==> src/rtl/tdm_pkg.sv <==
// Shared constants, state encoding and FIFO payload for the TDM receive framer.
package tdm_pkg;

    localparam int unsigned WORD_BITS           = 32;
    localparam int unsigned DEF_FRAME_SLOTS     = 64;
    localparam int unsigned DEF_WORDS_PER_BLOCK = 8;
    localparam int unsigned DEF_FIFO_DEPTH      = 4;

    typedef enum logic [0:0] {
        HUNT = 1'b0,
        LOCK = 1'b1
    } state_t;

    typedef struct packed {
        logic                 last;
        logic [WORD_BITS-1:0] data;
    } word_entry_t;

endpackage

==> src/rtl/tdm_word_fifo.sv <==
// Small synchronous word FIFO; a push into a full FIFO is accepted only when a pop
// happens in the same cycle.
module tdm_word_fifo
    import tdm_pkg::*;
#(
    parameter int unsigned DEPTH = DEF_FIFO_DEPTH
) (
    input  logic        clk50,
    input  logic        reset_n,
    input  logic        push,
    input  word_entry_t push_data,
    input  logic        pop,
    output word_entry_t pop_data,
    output logic        full,
    output logic        empty
);

    localparam int unsigned AW = (DEPTH > 1) ? $clog2(DEPTH) : 1;
    localparam int unsigned CW = $clog2(DEPTH + 1);

    word_entry_t   mem [DEPTH];
    logic [AW-1:0] wr_ptr;
    logic [AW-1:0] rd_ptr;
    logic [CW-1:0] count;
    logic          do_push_c;
    logic          do_pop_c;

    function automatic logic [AW-1:0] ptr_inc(input logic [AW-1:0] p);
        return (p == AW'(DEPTH - 1)) ? '0 : p + AW'(1);
    endfunction

    assign empty     = (count == '0);
    assign full      = (count == CW'(DEPTH));
    assign do_pop_c  = pop & ~empty;
    assign do_push_c = push & (~full | do_pop_c);
    assign pop_data  = mem[rd_ptr];

    always_ff @(posedge clk50) begin
        if (!reset_n) begin
            wr_ptr <= '0;
            rd_ptr <= '0;
            count  <= '0;
            for (int unsigned i = 0; i < DEPTH; i++) begin
                mem[AW'(i)] <= '0;
            end
        end else begin
            if (do_push_c) begin
                mem[wr_ptr] <= push_data;
                wr_ptr      <= ptr_inc(wr_ptr);
            end
            if (do_pop_c) begin
                rd_ptr <= ptr_inc(rd_ptr);
            end
            case ({do_push_c, do_pop_c})
                2'b10:   count <= count + CW'(1);
                2'b01:   count <= count - CW'(1);
                default: count <= count;
            endcase
        end
    end

endmodule

==> src/rtl/tdm_rx_framer.sv <==
// TDM receive framer: synchronizes c4/f0/data into clk50, tracks frame slots and
// packs even-slot samples into 32-bit words queued for a ready/valid consumer.
module tdm_rx_framer
    import tdm_pkg::*;
#(
    parameter int unsigned FRAME_SLOTS     = DEF_FRAME_SLOTS,
    parameter int unsigned WORDS_PER_BLOCK = DEF_WORDS_PER_BLOCK,
    parameter int unsigned FIFO_DEPTH      = DEF_FIFO_DEPTH
) (
    input  logic                 clk50,
    input  logic                 reset_n,
    input  logic                 c4,
    input  logic                 f0,
    input  logic                 data_from_dt,
    output logic [WORD_BITS-1:0] word_data,
    output logic                 word_last,
    output logic                 word_valid,
    input  logic                 word_ready,
    output logic                 block_done,
    output logic                 frame_err,
    output logic                 overflow,
    output logic                 sync_lock
);

    localparam int unsigned SLOT_W = $clog2(FRAME_SLOTS + 1);
    localparam int unsigned BIT_W  = $clog2(WORD_BITS);
    localparam int unsigned IDX_W  = (WORDS_PER_BLOCK > 1) ? $clog2(WORDS_PER_BLOCK) : 1;

    logic c4_meta, c4_sync, c4_prev;
    logic f0_meta, f0_sync;
    logic dt_meta, dt_sync;
    logic evt_q, f0_q, dt_q;

    state_t               state_q, state_d;
    logic [SLOT_W-1:0]    slot_q, slot_d;
    logic [WORD_BITS-1:0] word_q, word_d, word_c;
    logic [IDX_W-1:0]     idx_q, idx_d;
    logic [BIT_W-1:0]     bit_idx_c;
    logic                 push_c, err_c, last_c;

    word_entry_t push_entry_c, pop_entry;
    logic        fifo_full, fifo_empty, pop_c;

    // Two-flop synchronizers, then one aligned stage carrying the c4 rise event.
    always_ff @(posedge clk50) begin
        if (!reset_n) begin
            c4_meta <= 1'b0; c4_sync <= 1'b0; c4_prev <= 1'b0;
            f0_meta <= 1'b0; f0_sync <= 1'b0;
            dt_meta <= 1'b0; dt_sync <= 1'b0;
            evt_q   <= 1'b0; f0_q    <= 1'b0; dt_q <= 1'b0;
        end else begin
            c4_meta <= c4;           c4_sync <= c4_meta; c4_prev <= c4_sync;
            f0_meta <= f0;           f0_sync <= f0_meta;
            dt_meta <= data_from_dt; dt_sync <= dt_meta;
            evt_q   <= c4_sync & ~c4_prev;
            f0_q    <= f0_sync;
            dt_q    <= dt_sync;
        end
    end

    always_ff @(posedge clk50) begin
        if (!reset_n) begin
            state_q <= HUNT;
            slot_q  <= '0;
            word_q  <= '0;
            idx_q   <= '0;
        end else begin
            state_q <= state_d;
            slot_q  <= slot_d;
            word_q  <= word_d;
            idx_q   <= idx_d;
        end
    end

    assign bit_idx_c = BIT_W'(slot_q >> 1);
    assign last_c    = (idx_q == IDX_W'(WORDS_PER_BLOCK - 1));

    always_comb begin
        state_d = state_q;
        slot_d  = slot_q;
        word_d  = word_q;
        idx_d   = idx_q;
        word_c  = word_q;
        push_c  = 1'b0;
        err_c   = 1'b0;
        if (evt_q) begin
            case (state_q)
                HUNT: begin
                    if (!f0_q) begin
                        state_d = LOCK;
                        slot_d  = '0;
                        word_d  = '0;
                    end
                end
                LOCK: begin
                    if (!f0_q) begin
                        // Marker at slot 0 or just after a full frame is expected.
                        if (slot_q != '0 && slot_q != SLOT_W'(FRAME_SLOTS)) begin
                            err_c = 1'b1;
                        end
                        slot_d = '0;
                        word_d = '0;
                    end else if (slot_q == SLOT_W'(FRAME_SLOTS)) begin
                        err_c   = 1'b1;
                        state_d = HUNT;
                        slot_d  = '0;
                        word_d  = '0;
                        idx_d   = '0;
                    end else begin
                        if (!slot_q[0]) begin
                            word_c[bit_idx_c] = dt_q;
                        end
                        if (slot_q == SLOT_W'(FRAME_SLOTS - 2)) begin
                            push_c = 1'b1;
                            word_d = '0;
                            idx_d  = last_c ? '0 : idx_q + IDX_W'(1);
                        end else begin
                            word_d = word_c;
                        end
                        slot_d = slot_q + SLOT_W'(1);
                    end
                end
                default: state_d = HUNT;
            endcase
        end
    end

    assign push_entry_c = '{last: last_c, data: word_c};
    assign pop_c        = ~fifo_empty & word_ready;

    tdm_word_fifo #(
        .DEPTH(FIFO_DEPTH)
    ) u_fifo (
        .clk50    (clk50),
        .reset_n  (reset_n),
        .push     (push_c),
        .push_data(push_entry_c),
        .pop      (pop_c),
        .pop_data (pop_entry),
        .full     (fifo_full),
        .empty    (fifo_empty)
    );

    // Status pulses; block_done only for a block-final word that actually enters the FIFO.
    always_ff @(posedge clk50) begin
        if (!reset_n) begin
            frame_err  <= 1'b0;
            overflow   <= 1'b0;
            block_done <= 1'b0;
        end else begin
            frame_err  <= err_c;
            overflow   <= push_c & fifo_full & ~pop_c;
            block_done <= push_c & last_c & (~fifo_full | pop_c);
        end
    end

    assign word_valid = ~fifo_empty;
    assign word_data  = pop_entry.data;
    assign word_last  = pop_entry.last;
    assign sync_lock  = (state_q == LOCK);

endmodule

==> config.mk <==
export PLATFORM = asap7
export DESIGN_NAME = tdm_rx_framer
export DESIGN_NICKNAME = d
export VERILOG_FILES = /design/src/rtl/tdm_pkg.sv /design/src/rtl/tdm_word_fifo.sv /design/src/rtl/tdm_rx_framer.sv
export SDC_FILE = /design/constraint.sdc
export NUM_CORES = 1
export LEC_CHECK = 0
export ABC_AREA = 1
export BUFFER_PORTS_ARGS = -buffer_cell BUFx2_ASAP7_75t_R
export CAP_MARGIN = 20
export CORE_UTILIZATION = 30
export CORNER = WC
export CTS_CLUSTER_SIZE = 24
export DETAILED_ROUTE_END_ITERATION = 10
export GPL_ROUTABILITY_DRIVEN = 0
export GPL_TIMING_DRIVEN = 0
export SYNTH_ARGS = -nofsm -noshare
export SYNTH_HDL_FRONTEND = slang
export SYNTH_SLANG_ARGS = --single-unit
==> constraint.sdc <==
# times in ps, capacitances in fF
create_clock -name clk50 -period 712 [get_ports clk50]
set_input_delay 0 -clock clk50 [delete_from_list [all_inputs] [get_ports clk50]]
set_output_delay 0 -clock clk50 [all_outputs]
set_load 0.5 [all_outputs]
==> metrics, run 1 <==
status=completed; CTS Buf Count=17; Post-Syn Area=around 150 um2; Ys Warns=1; DRC violations left=0; Max-slew headroom=between 40% and 50%; I/O pins=44; gr usage total=6.67%; synthesized instance count=~1200; largest net degree at the start of global routing=19; Post-CTS Resized=0; CP bufs+invs=3; count of pins over their slew limit=0; DR vias=9948; WL final=3170 um; IO buf count=42; placed cells=about 1400; DPL Wire Length=between 2000 and 2500 um; Static Leak=roughly 2100 nW; final hold violations=0; CP Capture Type=flip-flop; M2 Wirelength=1410 um; Die Y=between 20 and 25 um; Die Footprint=approximately 590 um2; Clk Latency, worst-skew pair=117 ps; R2R setup slack=around 42 ps; Antenna Nets Post-Route=0; Top delay family on crit path=simple AND/OR/NAND/NOR gates; WS Path Type=reg -> reg; period utilisation layout=a little over nine tenths; M3 Wirelength=1480 um; vias in the first global route=about 9000; global-route wire length before repair=approximately 5000 um; Yosys reg bits=approximately 200; antenna cells=0; Chip Width=between 20 and 25 um; M4 wire length=240 um; core area=between 400 and 500 um2; Max stage delay on crit path=about 110 ps; RSZ-0062 raised after global routing=false; Max Fclk=roughly 1.5 GHz; Final nets=between 1000 and 1500; maximum VDD drop=approximately 0.0019 V; TritonCTS clock tree=done; area of placed instances=156 um2; Arrival @ worst endpoint=about 760 ps; drt initial violations=130; row cnt=81; Clock Skew=11.8 ps; max-cap violations=0; final setup fails=0; Syn Area/Cell=between 0.1 and 0.15 um2; fin area=166 um2; initial core utilization=a little under a third; Cell variety after synth=23; vias per cell=about 7; Final Critical Period=around 670 ps; Critical Path RT=between 800 and 900 ps; Non-Filler Instances=1427; CTS sink cnt=around 200; Synth Net Count=~1200; Setup TNS Final=0 ps; Area growth, synth to finish=12.0%; fraction of layout cells with a size suffix above 1=between 10% and 20%; total grt overflow=0; largest fanout on the critical path=10; Max Root-Sink Buffers=2; H-Tree Depth=4; WL/cell=between 2 and 2.5 um; CP Cell Sequence=INVx1 -> NOR3x1 -> NAND3x1 -> NOR2x2 -> NAND2x2 -> OA21x2 -> BUFx2 -> BUFx3 -> NAND2x1 -> OAI21x1; Cell Pwr Density=4270 nW/um2; Hold/Removal Path Class=in -> reg; Critical-path top delay cell=DFFHQNx1; Setup crit start kind=flip-flop; First-pass DRT Iterations=3; DR top layer=M5; Clock Tree Root=BUFx8; Clock transition at path regs=roughly 23 ps; Slew @ Worst Pin=around 170 ps; register area share after synthesis=between 30% and 40%
synth_stat cells, drive strengths merged:
master / number / area share [%]
AOI21: 47 / 3.7
DFFHQN: 197 / 39
AOI221: 1 / 0.14
INV: 144 / 4.3
BUF: 77 / 4.0
OR3: 7 / 0.41
AND3: 21 / 1.2
AO21: 152 / 9.0
NOR2: 37 / 2.3
AND4: 1 / 0.069
NAND3: 4 / 0.43
XOR2: 2 / 0.22
OAI21: 96 / 7.6
AND2: 17 / 1.0
XNOR2: 1 / 0.11
NAND2: 265 / 17
OAI22: 91 / 9.0
OA21: 12 / 0.83
NOR3: 3 / 0.32
report_power, final:
group          leakage (nW)  switching, mW  internal, mW
logic                  1450         0.0820        0.0715
clock network           167          0.114         0.168
registers               496        0.00431         0.266
final timing paths:
kind,cells after the start,start,to
setup / recovery,10,slot_q[0]$_SDFFE_PN0P_,u_fifo.mem[3][25]$_DFFE_PP_
hold / removal,6,word_ready,u_fifo.count[1]$_SDFFE_PN0P_
setup reg to reg,10,slot_q[0]$_SDFFE_PN0P_,u_fifo.mem[3][25]$_DFFE_PP_
hold reg to reg,1,f0_sync$_SDFF_PN0_,f0_q$_SDFF_PN0_
cell type report:
class | count | area [um2]
multi-input combinational | 757 | 78.5
buffer | 77 | 5.88
sequential | 197 | 57.4
clock buffer | 21 | 6.69
clock inverter | 10 | 2.13
tap | 162 | 4.72
timing repair buffer | 59 | 4.30
fill | 2190 | 318
inverter | 144 | 6.30
cell usage in the layout, fill, tap and decap left out:
cell,netlist,layout
CKINVDCx5p33,0,1
INVx1,144,144
CKINVDCx6p67,0,2
OR3x1,7,7
NAND3x1,4,4
AND3x1,21,21
AO21x1,152,152
BUFx16f,0,16
OA21x2,12,12
NOR3x1,3,3
OAI21x1,96,96
XOR2x2,2,2
BUFx4f,3,3
DFFHQNx1,197,197
BUFx2,65,125
OAI22x1,91,91
INVx5,0,2
BUFx24,0,3
NOR2x1,35,35
NOR2x2,2,2
AOI21x1,47,47
BUFx3,9,9
AND2x2,17,17
XNOR2x2,1,1
INVx3,0,2
AND4x1,1,1
CKINVDCx8,0,2
AOI221x1,1,1
NAND2x1,237,237
INVx6,0,1
NAND2x2,28,28
BUFx8,0,1
metal layers:
| metal | global-route usage, % | vias up |
|---|---|---|
| M7 | 0 | - |
| M2 | 17.1 | 5514 |
| M1 | - | 3999 |
| M3 | 12.6 | 404 |
| M5 | 0.999 | 0 |
| M6 | 0 | 0 |
| M4 | 1.91 | 31 |
tightest hold or removal path: cells and delay by family:
kind	cells	cell delay [ps]
buffers and inverters	3	69
AO/OA/AOI/OAI	2	39
AND/OR/NAND/NOR	1	36
flip-flops by register name (all words and copies together) (netlist names), 2 cells and up, named ones only:
| name | cells |
|---|---|
| u_fifo.wr_ptr | 2 |
| word_q | 32 |
| u_fifo.mem | 132 |
| idx_q | 3 |
| u_fifo.rd_ptr | 2 |
| u_fifo.count | 3 |
| slot_q | 7 |
stage by stage:
stage / power, mW / utilization, % / hold WS, ps / worst slack (ps)
finish: 0.708 / 34.3 / 8.02 / 41.9
CTS: 0.715 / 34.3 / 2.28 / 38.9
global placement: 0.435 / 32.2 / 35.2 / 50.8
detailed placement: 0.435 / 32.2 / 35.4 / 45.0
global route: 0.730 / 34.3 / 6.62 / 5.54
floorplan: 0.389 / - / 9.63 / 151
cell families after synthesis:
family	after synthesis	synth area share, %
XOR/XNOR	3	0.325
AO/OA/AOI/OAI	399	30.2
AND/OR/NAND/NOR	355	22.5
buffers and inverters	221	8.22
flip-flops	197	38.8
timing repair:
item,4_1_cts,5_1_grt
hold buffers,17,0
setup buffers,0,0
endpoints found under the hold margin,31,0
Power figures use the tool's default switching activity.
==> run 2, diff against run 1 <==
--- a/config.mk
+++ b/config.mk
@@ -6,14 +6,15 @@
 export NUM_CORES = 1
 export LEC_CHECK = 0
 export ABC_AREA = 1
-export BUFFER_PORTS_ARGS = -buffer_cell BUFx2_ASAP7_75t_R
 export CAP_MARGIN = 20
 export CORE_UTILIZATION = 30
 export CORNER = WC
 export CTS_CLUSTER_SIZE = 24
 export DETAILED_ROUTE_END_ITERATION = 10
+export DONT_BUFFER_PORTS = 1
 export GPL_ROUTABILITY_DRIVEN = 0
 export GPL_TIMING_DRIVEN = 0
+export MAX_ROUTING_LAYER = M5
 export SYNTH_ARGS = -nofsm -noshare
 export SYNTH_HDL_FRONTEND = slang
 export SYNTH_SLANG_ARGS = --single-unit
==> metrics, run 2 (synthesis results as in run 1) <==
count of pins over their slew limit=0; max-cap violations=0; DPL Wire Length=approximately 2300 um; largest fanout on the critical path=10; Die Y=roughly 24 um; largest net degree at the start of global routing=21; Clock Tree Root=BUFx8; Post-CTS Resized=0; I/O pins=44; Comb power frac=~20%; drt initial violations=roughly 140; Critical Path RT=801 ps; IO buf count=0; Largest Register=u_fifo.mem; CTS Buf Count=17; core area=484 um2; WL/cell=2.28 um; max FFs per register=132; Static Leak=between 2000 and 2500 nW; Clock Skew=around 10 ps; gr usage total=slightly below 9%; Setup crit start kind=flip-flop; WL final=3180 um; CP Capture Type=flip-flop; DR vias=9676; area of placed instances=around 150 um2; Clk Latency, worst-skew pair=~120 ps; TritonCTS clock tree=done; fraction of layout cells with a size suffix above 1=between 10% and 20%; Regs by FF count=u_fifo.mem (132), word_q (32), slot_q (7); status=completed; antenna cells=0; Final Critical Period=between 600 and 700 ps; global-route wire length before repair=approximately 5000 um; vias per cell=roughly 6.9; commonest non-fill, non-tap cell in the layout=NAND2x1; Seq pwr share=between 40% and 50%; Setup TNS Final=0 ps; Die Footprint=just under 600 um2; setup bufs post-CTS=0; Chip Width=between 20 and 25 um; fill count=about 2200; Net Sw Power=roughly 210 uW; DRC violations left=0; final setup fails=0; Max Root-Sink Buffers=2; Area growth, synth to finish=10.4%; Int Power=about 460 uW; Clock transition at path regs=~22 ps; First-pass DRT Iterations=4; Sw Share=30.6%; initial core utilization=30.6%; maximum VDD drop=between 0.0015 and 0.002 V; total grt overflow=0; Max-slew headroom=between 40% and 50%; Antenna Nets Post-Route=0; Max Fclk=1.50 GHz; H-Tree Depth=4; period utilisation layout=~94%; Arrival @ worst endpoint=between 700 and 800 ps; final hold violations=0; RSZ-0062 raised after global routing=false; vias in the first global route=9016; Final nets=~1200; reg2reg path depth=10; Hold/Removal Path Class=in -> reg; row cnt=between 80 and 90; fin area=about 160 um2; most frequent cells in the layout=NAND2x1, DFFHQNx1, AO21x1; Cells on Worst Hold Path=5; Cell Pwr Density=about 4100 nW/um2; WS Path Type=reg -> reg; CTS sink cnt=about 200; Slew @ Worst Pin=178 ps; clock power share=between 30% and 40%
[run 2: path summary, 6_finish.rpt]
kind / slack [ps] / from / endpoint
setup / recovery: 46 / slot_q[0]$_SDFFE_PN0P_ / u_fifo.mem[3][22]$_DFFE_PP_
hold / removal: 7 / word_ready / u_fifo.rd_ptr[0]$_SDFFE_PN0P_
setup reg to reg: 46 / slot_q[0]$_SDFFE_PN0P_ / u_fifo.mem[3][22]$_DFFE_PP_
hold reg to reg: 64 / f0_meta$_SDFF_PN0_ / f0_sync$_SDFF_PN0_
[run 2: stage by stage]
| step | instances | power [mW] | hold WS (ps) | worst slack [ps] | util (%) |
|---|---|---|---|---|---|
| 3_3_place_gp | 1337 | 0.415 | 9.83 | 48.7 | 31.6 |
| 3_5_place_dp | 1337 | 0.415 | 9.86 | 49.1 | 31.6 |
| 6_report | 1394 | 0.671 | 6.71 | 45.6 | 33.8 |
| 5_1_grt | 1394 | 0.692 | 6.00 | 15.9 | 33.8 |
| 4_1_cts | 1394 | 0.677 | 2.04 | 42.0 | 33.8 |
| 2_1_floorplan | 1175 | 0.389 | 9.63 | 151 | - |
[run 2: worst max-delay path, cell delays in order (launching register included)]
cell and delay (ps):
DFFHQNx1 109, INVx1 40, NOR3x1 78, NAND3x1 81, NOR2x2 52, NAND2x2 50, OA21x2 52, BUFx2 59
BUFx3 67, NAND2x1 26, OAI21x1 15
[run 2: final cells by class]
| cell class | instances | area (um2) | area share, % |
|---|---|---|---|
| Tap cell | 162 | 4.72 | 2.89 |
| Sequential cell | 197 | 57.4 | 35.1 |
| Clock inverter | 14 | 3.44 | 2.10 |
| Buffer | 77 | 5.88 | 3.59 |
| Multi-Input combinational cell | 757 | 78.5 | 48.0 |
| Inverter | 144 | 6.30 | 3.85 |
| Clock buffer | 18 | 5.38 | 3.29 |
| Timing Repair Buffer | 25 | 1.82 | 1.11 |
[run 2: timing repair]
item | 4_1_cts | 5_1_grt
hold endpoints to repair | 32 | 0
endpoints found under the setup margin | 0 | 0
hold buffers | 25 | 0
[run 2: power by group through the flow]
stage	sequential (mW)	clock, mW	combinational [mW]
after floorplan	0.279	0	0.111
after global placement	0.279	0	0.135
after detailed placement	0.279	0	0.136
after CTS	0.271	0.267	0.140
after global routing	0.271	0.275	0.147
final	0.271	0.264	0.136
[run 2: metal layers]
metal	global-route usage [%]	share of wire (%)	vias to the layer above	routed length, um
M6	-	0	0	0
M1	-	-	3932	-
M5	1.21	1.6	0	50
M7	-	0	-	0
M3	12.6	46	361	1450
M4	1.93	6.8	48	217
M2	17.1	46	5335	1460
==> run 3, diff against run 2 <==
--- a/config.mk
+++ b/config.mk
@@ -9,12 +9,13 @@
 export CAP_MARGIN = 20
 export CORE_UTILIZATION = 30
 export CORNER = WC
+export CTS_BUF_LIST = BUFx8_ASAP7_75t_R
 export CTS_CLUSTER_SIZE = 24
 export DETAILED_ROUTE_END_ITERATION = 10
 export DONT_BUFFER_PORTS = 1
 export GPL_ROUTABILITY_DRIVEN = 0
-export GPL_TIMING_DRIVEN = 0
 export MAX_ROUTING_LAYER = M5
+export SKIP_CTS_REPAIR_TIMING = 1
 export SYNTH_ARGS = -nofsm -noshare
 export SYNTH_HDL_FRONTEND = slang
 export SYNTH_SLANG_ARGS = --single-unit
==> metrics, run 3 (synthesis results as in run 1) <==
global-route wire length before repair=between 4000 and 5000 um; final setup fails=0; CP Capture Type=flip-flop; CTS sink cnt=between 150 and 200; max-cap violations=0; fraction of layout cells with a size suffix above 1=a little over an eighth; WS Path Type=reg -> reg; vias in the first global route=around 8600; RSZ-0062 raised after global routing=false; maximum VDD drop=around 0.0015 V; vias per cell=between 7 and 8; largest fanout on the critical path=23; DRC violations left=0; Hold/Removal Path Class=in -> reg; IO buf count=0; DR vias=approximately 9500; TritonCTS clock tree=done; drt initial violations=142; Largest Register=u_fifo.mem; WL final=around 3000 um; Setup TNS Final=0 ps; Clock Skew=roughly 8.2 ps; Chip Width=roughly 24 um; Setup crit start kind=flip-flop; largest net degree at the start of global routing=67; initial core utilization=30.6%; row cnt=a little over 80; M3 Wirelength=about 1400 um; core area=484 um2; Clock transition at path regs=30 ps; Final Critical Period=slightly above 600 ps; Max Fclk=about 1.6 GHz; register area=between 50 and 60 um2; gr usage total=just over 8%; antenna cells=0; Static Leak=1910 nW; Slew @ Worst Pin=~270 ps; most frequent cells in the layout=NAND2x1, DFFHQNx1, AO21x1; DPL Wire Length=about 2000 um; Cell Pwr Density=between 3000 and 4000 nW/um2; commonest non-fill, non-tap cell in the layout=NAND2x1; Arrival @ worst endpoint=around 710 ps; Final nets=1173; Clk Latency, worst-skew pair=97 ps; Die Y=~24 um; Regs by FF count=u_fifo.mem (132), word_q (32), slot_q (7); period utilisation layout=between 80 and 90%; First-pass DRT Iterations=4; Min Hold Slack=~3.5 ps; Clock Tree Root=BUFx8; Die Footprint=587 um2; Multi-input gate area=just under 80 um2; final hold violations=0; count of pins over their slew limit=0; max FFs per register=roughly 130; CTS Buf Count=17; Antenna Nets Post-Route=0; DR top layer=M5; total grt overflow=0; Area growth, synth to finish=6.06%; H-Tree Depth=4; Critical Path RT=796 ps; Max-slew headroom=approximately 17%; status=completed; I/O pins=between 40 and 50; Max Root-Sink Buffers=2; M2 Wirelength=between 1000 and 1500 um; fill count=around 2200; M4 wire length=between 150 and 200 um; WL/cell=2.20 um
==> run 3: metal layers <==
| layer | vias to the layer above | global-route usage [%] |
|---|---|---|
| M1 | 3827 | - |
| M2 | 5284 | 15.5 |
| M3 | 336 | 11.9 |
| M4 | 35 | 1.98 |
| M5 | 0 | 0.992 |
| M6 | 0 | - |
| M7 | - | - |
==> run 3: worst paths after layout <==
path / start / end / slack [ps] / depth (start not counted)
worst max-delay path: slot_q[0]$_SDFFE_PN0P_ / u_fifo.mem[2][18]$_SDFFCE_PN0P_ / 91 / 9
worst min-delay path: word_ready / u_fifo.count[1]$_SDFFE_PN0P_ / 3 / 5
worst max register to register: slot_q[0]$_SDFFE_PN0P_ / u_fifo.mem[2][18]$_SDFFCE_PN0P_ / 91 / 9
worst min register to register: f0_meta$_SDFF_PN0_ / f0_sync$_SDFF_PN0_ / 72 / 1
==> run 3: layout make-up <==
cell class / instances / area share [%]
repair buffers: 50 / 2.73
well taps: 162 / 3.01
inverters: 144 / 4.08
flip-flops and latches: 197 / 36.6
clock buffers: 19 / 2.12
multi-input cells: 757 / 50.0
clock inverters: 12 / 1.47
==> run 3: per-stage QoR <==
step	worst slack, ps	std cells	utilization, %	total power, mW	cell area (um2)
floorplan	151	1175	-	0.389	148
global placement	118	1289	31.0	0.404	150
detailed placement	103	1289	31.0	0.405	150
CTS	95.5	1320	32.1	0.579	156
global route	67.8	1341	32.4	0.597	157
finish	91.0	1341	32.4	0.577	157
==> run 3: critical path, cell delays in order, from the launching register on <==
cell      delay (ps)
DFFHQNx1         110
INVx1             42
NOR3x1            33
NAND3x1           54
NOR2x2            49
NAND2x2           46
NOR2x2            34
BUFx3             90
NAND2x1           93
OAI22x1           34
==> run 3: power by group <==
group	internal, mW	leakage (nW)	switching, mW
registers	0.265	497	0.00854
clock network	0.0805	87.0	0.101
logic	0.0520	1330	0.0682
total	0.397	1910	0.178
